### src/rtl/mau_pkg.sv
// mau_pkg: shared types and helpers for the memory access unit.
//   mau_state_e    : control states (IDLE, RD, WR, RESP)
//   mau_req_t      : request fields captured at acceptance
//   MAU_SIZE_*     : Req_Size encodings (2'b11 is illegal)
//   mau_align_err(): size/alignment error check (range check lives in the top)
package mau_pkg;

  typedef enum logic [1:0] {IDLE, RD, WR, RESP} mau_state_e;

  localparam logic [1:0] MAU_SIZE_BYTE = 2'b00;
  localparam logic [1:0] MAU_SIZE_HALF = 2'b01;
  localparam logic [1:0] MAU_SIZE_WORD = 2'b10;

  typedef struct packed {
    logic        write;
    logic [1:0]  size;
    logic        sign_ext;
    logic [1:0]  addr_lo;
    logic [31:0] wdata;
  } mau_req_t;

  // Illegal size, odd halfword, or word not on a 4-byte boundary.
  function automatic logic mau_align_err(input logic [1:0] size, input logic [1:0] lo);
    return (size == 2'b11) ||
           ((size == MAU_SIZE_HALF) && lo[0]) ||
           ((size == MAU_SIZE_WORD) && (lo != 2'b00));
  endfunction

endpackage

### src/rtl/mau_lane_align.sv
// mau_lane_align: combinational little-endian lane steering.
//   word       in  32  word read from memory
//   addr_lo    in  2   byte offset within the word
//   size       in  2   byte / half / word
//   sign_ext   in  1   sign-extend sub-word loads
//   wdata      in  32  right-aligned store data
//   load_data  out 32  addressed lane shifted to bit 0 and extended
//   store_word out 32  word with only the addressed lane(s) replaced by wdata
module mau_lane_align
  import mau_pkg::*;
(
  input  logic [31:0] word,
  input  logic [1:0]  addr_lo,
  input  logic [1:0]  size,
  input  logic        sign_ext,
  input  logic [31:0] wdata,
  output logic [31:0] load_data,
  output logic [31:0] store_word
);

  logic [4:0]  sh;
  logic [15:0] lane;
  logic [31:0] mask;

  always_comb begin
    // Halfwords ignore addr_lo[0]; alignment is already guaranteed upstream.
    sh         = (size == MAU_SIZE_HALF) ? {addr_lo[1], 4'b0000} : {addr_lo, 3'b000};
    lane       = 16'(word >> sh);
    mask       = 32'h0;
    load_data  = word;
    store_word = wdata;
    case (size)
      MAU_SIZE_BYTE: begin
        load_data  = {{24{sign_ext & lane[7]}}, lane[7:0]};
        mask       = 32'h0000_00FF << sh;
        store_word = (word & ~mask) | ({24'h0, wdata[7:0]} << sh);
      end
      MAU_SIZE_HALF: begin
        load_data  = {{16{sign_ext & lane[15]}}, lane};
        mask       = 32'h0000_FFFF << sh;
        store_word = (word & ~mask) | ({16'h0, wdata[15:0]} << sh);
      end
      default: ;
    endcase
  end

endmodule

### src/rtl/mem_access_unit.sv
// mem_access_unit: single-outstanding load/store unit driving a word memory.
// Byte/half stores are read-modify-write; sub-word loads are extended.
// Misaligned, illegal-size and out-of-range requests complete with Resp_Err
// one cycle after acceptance without any memory strobe.
//   Req_*   : valid/ready request (Write, Size, Signed, Addr, Wdata)
//   Resp_*  : one-cycle completion pulse with Rdata / Err
//   Mem_*   : Address (word aligned), Write_data, Read/Write strobes, Read_Data
// Optional build macro MAU_STATS_EN adds saturating 16-bit Load_Count,
// Store_Count and Err_Count outputs.
module mem_access_unit
  import mau_pkg::*;
#(
  parameter int unsigned MEM_LAT   = 1,
  parameter int unsigned MEM_WORDS = 128
) (
  input  logic        clk,
  input  logic        reset_n,
  input  logic        Req_Valid,
  output logic        Req_Ready,
  input  logic        Req_Write,
  input  logic [1:0]  Req_Size,
  input  logic        Req_Signed,
  input  logic [31:0] Req_Addr,
  input  logic [31:0] Req_Wdata,
  output logic        Resp_Valid,
  output logic [31:0] Resp_Rdata,
  output logic        Resp_Err,
  output logic [31:0] Mem_Address,
  output logic [31:0] Mem_Write_data,
  output logic        Mem_Read,
  output logic        Mem_Write,
`ifdef MAU_STATS_EN
  output logic [15:0] Load_Count,
  output logic [15:0] Store_Count,
  output logic [15:0] Err_Count,
`endif
  input  logic [31:0] Mem_Read_Data
);

  localparam int unsigned LAT_W = (MEM_LAT > 1) ? $clog2(MEM_LAT) : 1;

  mau_state_e       state, state_nxt;
  mau_req_t         req_q;
  logic [LAT_W-1:0] lat_cnt;
  logic             req_err, lat_done;
  logic [31:0]      load_data, store_word;

  assign req_err  = mau_align_err(Req_Size, Req_Addr[1:0]) ||
                    (Req_Addr[31:2] >= 30'(MEM_WORDS));
  assign lat_done = (lat_cnt == LAT_W'(MEM_LAT - 1));

  mau_lane_align u_align (
    .word      (Mem_Read_Data),
    .addr_lo   (req_q.addr_lo),
    .size      (req_q.size),
    .sign_ext  (req_q.sign_ext),
    .wdata     (req_q.wdata),
    .load_data (load_data),
    .store_word(store_word)
  );

  always_ff @(posedge clk or negedge reset_n) begin
    if (!reset_n) state <= IDLE;
    else          state <= state_nxt;
  end

  // Strobes decode straight from state so an async reset drops them at once.
  always_comb begin
    state_nxt  = state;
    Req_Ready  = 1'b0;
    Mem_Read   = 1'b0;
    Mem_Write  = 1'b0;
    Resp_Valid = 1'b0;
    case (state)
      IDLE: begin
        Req_Ready = 1'b1;
        if (Req_Valid) begin
          if (req_err)                                      state_nxt = RESP;
          else if (Req_Write && (Req_Size == MAU_SIZE_WORD)) state_nxt = WR;
          else                                              state_nxt = RD;
        end
      end
      RD: begin
        Mem_Read = 1'b1;
        if (lat_done) state_nxt = req_q.write ? WR : RESP;
      end
      WR: begin
        Mem_Write = 1'b1;
        state_nxt = RESP;
      end
      RESP: begin
        Resp_Valid = 1'b1;
        state_nxt  = IDLE;
      end
      default: state_nxt = IDLE;
    endcase
  end

  always_ff @(posedge clk or negedge reset_n) begin
    if (!reset_n) begin
      req_q          <= '0;
      lat_cnt        <= '0;
      Mem_Address    <= '0;
      Mem_Write_data <= '0;
      Resp_Rdata     <= '0;
      Resp_Err       <= 1'b0;
    end else begin
      case (state)
        IDLE: if (Req_Valid) begin
          req_q   <= '{write: Req_Write, size: Req_Size, sign_ext: Req_Signed,
                       addr_lo: Req_Addr[1:0], wdata: Req_Wdata};
          lat_cnt <= '0;
          if (req_err) begin
            Resp_Err <= 1'b1;
          end else begin
            Mem_Address    <= {Req_Addr[31:2], 2'b00};
            // Word stores go straight to WR; RMW stores overwrite this in RD.
            Mem_Write_data <= Req_Wdata;
          end
        end
        RD: begin
          lat_cnt <= lat_cnt + 1'b1;
          if (lat_done) begin
            if (req_q.write) Mem_Write_data <= store_word;
            else             Resp_Rdata     <= load_data;
          end
        end
        RESP: begin
          Resp_Rdata <= '0;
          Resp_Err   <= 1'b0;
        end
        default: ;
      endcase
    end
  end

`ifdef MAU_STATS_EN
  always_ff @(posedge clk or negedge reset_n) begin
    if (!reset_n) begin
      Load_Count  <= '0;
      Store_Count <= '0;
      Err_Count   <= '0;
    end else if (state == RESP) begin
      if (Resp_Err) begin
        if (Err_Count != 16'hFFFF) Err_Count <= Err_Count + 16'd1;
      end else if (req_q.write) begin
        if (Store_Count != 16'hFFFF) Store_Count <= Store_Count + 16'd1;
      end else begin
        if (Load_Count != 16'hFFFF) Load_Count <= Load_Count + 16'd1;
      end
    end
  end
`endif

endmodule
### config.mk
export PLATFORM = ihp-sg13g2
export DESIGN_NAME = mem_access_unit
export DESIGN_NICKNAME = d
export VERILOG_FILES = /design/src/rtl/mau_pkg.sv /design/src/rtl/mau_lane_align.sv /design/src/rtl/mem_access_unit.sv
export SDC_FILE = /design/constraint.sdc
export NUM_CORES = 1
export LEC_CHECK = 0
export BUFFER_PORTS_ARGS = -buffer_cell sg13g2_buf_2
export CORE_ASPECT_RATIO = 0.6
export CORE_UTILIZATION = 35
export CTS_BUF_LIST = sg13g2_buf_8
export DETAILED_ROUTE_END_ITERATION = 8
export PLACE_DENSITY = 0.59
export SLEW_MARGIN = 25
export SYNTH_ARGS = -nofsm -noshare
export SYNTH_HDL_FRONTEND = slang
export SYNTH_SLANG_ARGS = --single-unit
export TNS_END_PERCENT = 100
### constraint.sdc
create_clock -name clk -period 2 [get_ports clk]
set_input_delay 0.3 -clock clk [delete_from_list [all_inputs] [get_ports clk]]
set_output_delay 0.3 -clock clk [all_outputs]
set_load 0.05 [all_outputs]
* After elaboration in Yosys (flattened, before gate mapping)
Cells that the tools add are included.
** Storage, ports and cells
- Bits of input ports :: 103
- Output and inout bits :: 101
- Register bits :: 136
** Operators by class
- Eq/ne operators :: 13
- Add/subtract/negate cells :: 1
- Reduce and logical (&&, ||, !) cells :: 19
- Mux-type cells :: 26
- Shift operators :: 5
- Bitwise gates (word level) :: 9
- Magnitude comparators :: 1
** Operators with widths (count)
- 32-bit case mux with 2 select lines :: 4
- 32-bit 2-to-1 mux :: 6
- 32-bit AND :: 2
- 32-bit NOT :: 2
- 32-bit OR :: 2
- 16-bit by 5-bit left shift with 32-bit output :: 1
- 16-bit by 5-bit left shift with 32-bit output (first input constant) :: 1
- 8-bit by 5-bit left shift with 32-bit output :: 1
- 8-bit by 5-bit left shift with 32-bit output (first input constant) :: 1
- 32-bit by 5-bit >> shifter with 16-bit output :: 1
- 30-bit by 8-bit greater-or-equal comparator with 1-bit output (second input constant) :: 1
- 2-bit inequality test (second input constant) :: 6
- 3-bit AND reduction :: 3
- 2-bit equality test (second input constant) :: 4
- 1-bit 2-to-1 mux :: 8
- 2-bit 2-to-1 mux :: 4
- 2-bit case mux with 4 select lines :: 1
- 2-bit nonzero test :: 4
- 2-bit by 1-bit equality test with 1-bit output (second input constant) :: 3
- 2-bit AND reduction :: 3
- 5-bit AND reduction :: 1
- 2-bit logical NOT :: 2
- 4-bit 2-to-1 mux :: 1
- 1-bit case mux with 2 select lines :: 2
- 5 further kinds :: 10

* Depth between registers and ports, before layout
Gate-level depths: netlist of the first run.
- Word-level depth :: 10
- Gate-level depth with buffers :: 10
- Mapped depth without buffers :: 6

* By module
A second synthesis of the first run with hierarchy kept.
** Unflattened totals
- Cell total of the unflattened synthesis :: 663
- Area total of the unflattened synthesis :: 12752.2 µm²
** By module, submodules not included
- mem_access_unit :: area each 10121.3 µm², sequential area each 6662.5 µm², instances 1, cells each 401
- mau_lane_align :: area each 2630.9 µm², sequential area each 0.0 µm², instances 1, cells each 262

* Worst setup path after synthesis of the first run
OpenSTA, ideal clock, no wires.
- Path type :: input -> register
- From :: input Req_Addr[11]
- To :: register Mem_Write_data[10]
- Data arrival time :: 1.228 ns
- Library setup time :: 0.121 ns
- Data required time :: 1.879 ns
- Path buffers :: 3
- Setup slack :: 0.652 ns
- Stages :: 8
- Cell sequence :: nor4_2 -> and4_1 -> nand4_1 -> buf_4 -> a21o_1 -> buf_8 -> buf_16 -> mux2_1
** On the way
- Word-level cells in the longest chain between the ends :: 4
** Ends and longest elaborated chain
- from (decl) :: RTL line mem_access_unit.sv:23 : input logic [31:0] Req_Addr,
- 30-bit by 8-bit greater-or-equal comparator with 1-bit output :: RTL line mem_access_unit.sv:49 : (Req_Addr[31:2] >= 30'(MEM_WORDS));
- 1-bit logical OR :: RTL line mem_access_unit.sv:48 : assign req_err = mau_align_err(Req_Size, Req_Addr[1:0]) ||
- 2-bit inequality test (no line)
- 5-bit AND reduction (no line)
- to (signal assigned) :: RTL line mem_access_unit.sv:118 : Mem_Write_data <= Req_Wdata;
- to (signal assigned) :: RTL line mem_access_unit.sv:124 : if (req_q.write) Mem_Write_data <= store_word;
- to (decl) :: RTL line mem_access_unit.sv:29 : output logic [31:0] Mem_Write_data,
Every way passes these cells.
A chain may end at the register's enable or synchronous reset.

* Worst setup path after layout of the first run
- From :: register state[0]
- To :: output Mem_Read
** On the way
- Word-level cells in the longest chain between the ends :: 2
** Ends and longest elaborated chain
- from (decl) :: RTL line mem_access_unit.sv:42 : mau_state_e state, state_nxt;
- from (signal assigned) :: RTL line mem_access_unit.sv:64 : else state <= state_nxt;
- 2-bit by 1-bit equality test with 1-bit output :: RTL line mem_access_unit.sv:74 : case (state)
- 1-bit 2-to-1 mux :: RTL line mem_access_unit.sv:74
- to (decl) :: RTL line mem_access_unit.sv:30 : output logic Mem_Read,
Every way passes these cells.

==> flow_metrics.tcl, run 1 <==
set metrics [dict create \
    wl_metal3_um 15700 \
    post_cts_resize_count 0 \
    grt_first_pass_wirelength_um 45800 \
    crit_path_start_kind "register" \
    timing.fmax_mhz 577 \
    globalplace.congestion 0.546 \
    worst_slack_ps 267 \
    antenna_cells 0 \
    final_nets 1031 \
    routed-wl-metal4_um 324 \
    cts_sinks 136 \
    grt_max_degree 17 \
    antenna_found_initial 0 \
    first_pass_iters 4 \
    synth_cell_types 33 \
    port_buffers 201 \
    leakagePower_nw 1250 \
    initial_utilization_pct 36.2 \
    syn_inst 645 \
    cts_tree "done" \
    metal2_length_um 15700 \
    holdBufCountCts 0 \
    grt_usage_pct 8.34 \
    clk_pin_slew_ps 20 \
    synth-seq-cells 136 \
    outcome "finished, violations left" \
    coreArea_mm2 0.0336 \
    num_vias 5624 \
    clock-root-buffer "buf_8" \
    synth_area_mm2 0.0122 \
    die_w_um 276 \
    tap_cells 0 \
    synthToLayoutAreaGrowth_pct 25.1 \
    std_cell_rows 37 \
    ys_warn_count 1 \
    yosysSeqAreaShare_pct 54.8 \
    antenna_left 0 \
    io_pins 204 \
    synth_top_area_cell "dfrbpq_1" \
    rsz0062_at_grt "no" \
    violations "max-fanout violations" \
    setup_viol 0 \
    dp_slack_ps 278 \
    peakVddDrop_mv 8.58 \
    cts_post_setup_buffers_inserted 0 \
    setup-tns-final_ps 0 \
    drtIter0Drc 220 \
    grt_pass1_vias 6158 \
    cp.arrival_ps 1430 \
    nFillCells 2016 \
    cp.required_ps 1700 \
    whs_ps 187 \
    synth.area.top_cells "dfrbpq_1 (55%), mux2_1 (12%), a22oi_1 (7.0%)" \
    drc_errors 0 \
    clk_path_buf_depth 3 \
    worst_slew_pin_slew_ps 435 \
    worst-setup-path-type "reg -> out" \
    relSlewSlack_pct 82.7 \
    place_area_mm2 0.0140 \
    avgSynthCellArea_um2 18.9 \
    dieArea_mm2 0.0494 \
    final_core_util_pct 45.3 \
    routed_wl_um 31700 \
    max_cap_violations 0 \
    fin_skew_ps 7.86 \
    period_share_pct 86.6 \
    seq_area_mm2 0.00666 \
    fin_area_mm2 0.0152 \
    die_h_um 179 \
    via_per_inst 6.02 \
    power.density_mw_per_mm2 802 \
    worstSetupEndpointType "output pin" \
    numCtsBuffers 49 \
    htreeDepth 5 \
    wl_per_cell_um 33.9 \
    ys.flop_type "dfrbpq_1" \
    period_needed_ps 1730 \
    synth_top_area_share_pct 54.8 \
    drive_gt1_share_pct 28.4 \
    drv_fanout 1 \
    drv_slew 0 \
    hold_viol_final 0 \
    hold_class "in -> reg" \
    multi_input_comb_area_mm2 0.00466 \
    crit_fanout 8 \
    hpwl_um 26000 \
    clk_latency_ps 300 \
    grt-ovfl-total 0 \
]
## final cells by class
| cell class | instances | area share (%) |
|---|---|---|
| Sequential cell | 136 | 43.8 |
| Clock inverter | 8 | 0.286 |
| Multi-Input combinational cell | 416 | 30.6 |
| Timing Repair Buffer | 287 | 16.3 |
| Clock buffer | 49 | 7.60 |
| Tie cell | 2 | 0.0954 |
| Inverter | 36 | 1.32 |
## layer usage
layer   up-vias  part of all wire, %  track usage [%]
Metal1     2954                    -                -
Metal2     2612                   50             18.5
Metal3       58                   49             15.2
Metal4        0                  1.0                0
Metal5        -                    0                0
## synthesized netlist by cell type, drive strengths merged (3+ instances only)
| cell type | instances |
|---|---|
| nand2b | 8 |
| and2 | 9 |
| buf | 56 |
| mux2 | 81 |
| a21oi | 32 |
| inv | 36 |
| nor2b | 33 |
| nor3 | 3 |
| nor4 | 6 |
| a22oi | 79 |
| nor2 | 7 |
| nand2 | 71 |
| dfrbpq | 136 |
| and3 | 5 |
| nand3 | 5 |
| a21o | 4 |
| o21ai | 65 |
## cells by family (layout without fill, tap and decap cells)
kind of cell,after synthesis,after routing,share of synthesized area (%)
multiplexers,82,82,12.4
flip-flops,136,136,54.8
AND/OR/NAND/NOR,153,153,11.1
AO/OA/AOI/OAI,181,181,14.8
other,1,2,0.0597
buffers and inverters,92,380,6.82
## power breakdown
group	internal, mW	total (mW)	switching [mW]
Clock	1.80	2.70	0.902
Sequential	4.90	5.31	0.411
Combinational	1.62	4.18	2.56
Total	8.33	12.2	3.88
## flip-flops by register name, summed over array words and instances (netlist names)
| register | count |
|---|---|
| Mem_Address | 30 |
| Mem_Write_data | 32 |
| Resp_Err | 1 |
| Resp_Rdata | 32 |
| lat_cnt | 1 |
| req_q | 38 |
| state | 2 |
## final timing paths
| kind | slack, ps | endpoint | from | cells after the start |
|---|---|---|---|---|
| worst max-delay path | 270 | Mem_Read | state[0] | 5 |
| worst min-delay path | 190 | Mem_Address[6] | Req_Addr[6] | 2 |
| worst max register to register | 370 | Resp_Rdata[7] | state[0] | 7 |
| worst min register to register | 270 | Mem_Address[23] | Mem_Address[23] | 1 |
| max in group asynchronous | 1160 | req_q[26] | reset_n | 4 |
| min in group asynchronous | 390 | Mem_Write_data[21] | reset_n | 2 |
## cell usage in the layout (no fill, tap or decap), drive strengths merged
| cell | instances |
|---|---|
| a21o | 4 |
| a21oi | 32 |
| a221oi | 1 |
| a22oi | 79 |
| and2 | 9 |
| and3 | 5 |
| and4 | 1 |
| buf | 336 |
| dfrbpq | 136 |
| inv | 44 |
| mux2 | 81 |
| mux4 | 1 |
| nand2 | 71 |
| nand2b | 8 |
| nand3 | 5 |
| nand3b | 1 |
| nand4 | 2 |
| nor2 | 7 |
| nor2b | 33 |
| nor3 | 3 |
| nor4 | 6 |
| o21ai | 65 |
| or2 | 2 |
| tielo | 2 |
## through the flow
stage / std cells / power, mW
3_3_place_gp: 877 / 9.49
4_1_cts: 934 / 12.2
3_5_place_dp: 877 / 9.51
5_1_grt: 934 / 12.8
6_report: 934 / 12.2
2_1_floorplan: 646 / 8.41
## worst max-delay path: stages, from the launching register on
cell,delay (ps)
dfrbpq_1,250
nand2b_1,190
inv_4,80
buf_1,200
buf_1,210
buf_2,200
Power figures use the tool's default switching activity.
==> run 2, diff against run 1 <==
- ABC_AREA: not set -> 1
- ABC_CLOCK_PERIOD_IN_PS: not set -> 2000
- CORE_UTILIZATION: 35 -> 40
- PLACE_DENSITY: 0.59 -> 0.65
==> run 2 against run 1 <==
Effect of this change:
- global-route usage increased by 1.3 points
- critical endpoint is now Mem_Write_data[20]
- first-iteration DRC count increased by 57%
- maximum frequency rose by 7.8%
- clock power barely moved
- hold slack improved by 2.1 ps
- sequential share of layout area shrank 3.1 points
- the flow still finishes with violations (max-fanout violations)
- area after synthesis is 8.3% higher
- highest routed layer is now Metal5
==> flow_metrics.tcl, run 2 <==
set metrics [dict create \
    die_w_um 269 \
    drtIter0Drc 345 \
    antenna_found_initial 0 \
    coreArea_mm2 0.0318 \
    worst_slew_pin_slew_ps 476 \
    outcome "finished, violations left" \
    drv_slew 0 \
    routed_wl_um 35200 \
    nFillCells 1926 \
    max_stage_delay_ps 240 \
    p_int_mw 8.08 \
    hold_class "in -> reg" \
    io_pins 204 \
    setup_viol 0 \
    synthToLayoutAreaGrowth_pct 24.5 \
    synth-seq-cells 136 \
    path_cells "nor2_2 > nand2_1 > inv_1 > a21oi_2 > nor3_2 > buf_8 > buf_2 > buf_1 > nor2_1 > a21oi_1" \
    clk_latency_ps 300 \
    dieArea_mm2 0.0473 \
    cts_tree "done" \
    layout_common_cells "nand2_1 (274), buf_2 (206), dfrbpq_1 (136)" \
    largest_registers "req_q (38), Mem_Write_data (32), Resp_Rdata (32)" \
    crit_fanout 8 \
    cts_post_setup_buffers_inserted 0 \
    yosysSeqAreaShare_pct 50.6 \
    violations "max-fanout violations" \
    ys.flop_type "dfrbpq_1" \
    drive_gt1_share_pct 22.1 \
    tap_cells 0 \
    crit_path_start_kind "register" \
    timing.fmax_mhz 622 \
    grt_max_degree 17 \
    power.density_mw_per_mm2 760 \
    synth.most_common_cell "nand2_1" \
    grt_pass1_vias 7506 \
    max_cap_violations 0 \
    p_total_mw 12.5 \
    via_per_inst 5.67 \
    hpwl_um 28800 \
    avgSynthCellArea_um2 14.3 \
    relSlewSlack_pct 81.0 \
    synth_cell_types 28 \
    r2r_start "state[0]" \
    place_area_mm2 0.0152 \
    antenna_left 0 \
    synth_top_area_cell "dfrbpq_1" \
    grt_usage_pct 9.67 \
    die_h_um 176 \
    crit_slowest_cell "nand2_1" \
    port_buffers 201 \
    clk_path_buf_depth 3 \
    syn_inst 922 \
    htreeDepth 5 \
    first_pass_iters 5 \
    cp.required_ps 2170 \
    fin_area_mm2 0.0164 \
    worst-setup-path-type "reg -> reg" \
    final_common_cell "nand2_1" \
    period_needed_ps 1610 \
    setup-tns-final_ps 0 \
    globalplace.congestion 0.549 \
    regMostFlops "req_q" \
    fin_skew_ps 8.43 \
    grt_first_pass_wirelength_um 52500 \
    path_delay_family "simple AND/OR/NAND/NOR gates" \
    holdBufCountCts 0 \
    initial_utilization_pct 41.4 \
    synth_top_area_share_pct 50.6 \
    synth_area_mm2 0.0132 \
    clkPwrFrac_pct 21.7 \
    cp.arrival_ps 1770 \
    netSwitchingFraction_pct 35.2 \
    pwr-share-seq_pct 42.4 \
    synth.area.top_cells "dfrbpq_1 (51%), nand2_1 (15%), o21ai_1 (5.5%)" \
    hp-start "Req_Wdata[20]" \
    peakVddDrop_mv 18.1 \
    p_sw_mw 4.39 \
    num_vias 6937 \
    cts_sinks 136 \
    hold_viol_final 0 \
    drc_errors 0 \
    largest_register_ffs 38 \
    final_nets 1321 \
    leakagePower_nw 1040 \
    path_buf_inv 4 \
    period_share_pct 80.4 \
    numCtsBuffers 49 \
    pwr-share-comb_pct 35.9 \
    cp-startpoint "state[0]" \
    clk_pin_slew_ps 30 \
    rsz0062_at_grt "no" \
    final_core_util_pct 51.5 \
    post_cts_resize_count 0 \
    grt-ovfl-total 0 \
    synthTopCellsByCount "nand2_1 (274), dfrbpq_1 (136), inv_1 (83), o21ai_1 (80), a21oi_1 (59)" \
    antenna_cells 0 \
    ys_warn_count 1 \
    wl_per_cell_um 28.8 \
    std_cell_rows 36 \
    worstSetupEndpointType "register" \
    clock-root-buffer "buf_8" \
    drv_fanout 1 \
]
[run 2: cell types whose count changed in the layout (fill, tap and decap cells not counted), moves of 40 or more]
cell	change
mux2_1	-71
nand2_1	+204
nand3_1	+40
nor2_1	+51
a22oi_1	-42
inv_1	+48
[run 2: worst register-to-register path, stage delays in order (launching register included)]
cell and delay, ps:
dfrbpq_1 230, nor2_2 120, nand2_1 240, inv_1 140, a21oi_2 70, nor3_2 140
buf_8 120, buf_2 120, buf_1 170, nor2_1 60, a21oi_1 70
[run 2: path summary, 6_finish.rpt]
check | cells past startpoint | end | slack (ps)
worst max-delay path | 10 | Mem_Write_data[20] | 390
worst min-delay path | 3 | req_q[20] | 190
worst max register to register | 10 | Mem_Write_data[20] | 390
worst min register to register | 1 | Mem_Address[26] | 270
max in group asynchronous | 3 | Mem_Address[2] | 1150
min in group asynchronous | 2 | Resp_Rdata[10] | 420
[run 2: metrics by stage]
stage | setup slack [ps] | instances | hold slack, ps
2_1_floorplan | 787 | 923 | 268
6_report | 392 | 1224 | 189
4_1_cts | 403 | 1224 | 168
3_3_place_gp | 407 | 1167 | 265
3_5_place_dp | 358 | 1167 | 265
5_1_grt | 218 | 1224 | 169
[run 2: power by group through the flow]
stage | Sequential (mW) | Clock (mW) | Combinational [mW]
2_1_floorplan | 5.95 | 0 | 2.39
3_3_place_gp | 5.30 | 0 | 4.36
3_5_place_dp | 5.31 | 0 | 4.42
4_1_cts | 5.28 | 2.73 | 4.44
5_1_grt | 5.36 | 2.87 | 4.89
6_report | 5.28 | 2.71 | 4.47
[run 2: cell type report]
class | count | area (um^2) | share of cell area (%)
tie | 2 | 14.5 | 0.0886
clock inverter | 8 | 43.5 | 0.266
inverter | 85 | 470 | 2.87
clock buffer | 49 | 1160 | 7.05
multi-input combinational | 644 | 5480 | 33.4
timing repair buffer | 300 | 2570 | 15.7
sequential | 136 | 6660 | 40.6
[run 2: per-layer routing]
metal | global-route usage (%) | wire length (um) | up-vias
Metal5 | 0 | 19 | -
Metal1 | - | - | 3677
Metal3 | 17.9 | 17800 | 122
Metal4 | 0.147 | 657 | 4
Metal2 | 20.8 | 16700 | 3134
[run 2: kinds of logic (layout without fill, tap and decap cells)]
family / Yosys count / after routing / synth area share (%)
simple gates: 448 / 448 / 26.6
buf+inv: 141 / 442 / 7.77
flops: 136 / 136 / 50.6
compound gates: 186 / 186 / 13.6
mux: 10 / 10 / 1.38
other cells: 1 / 2 / 0.0551
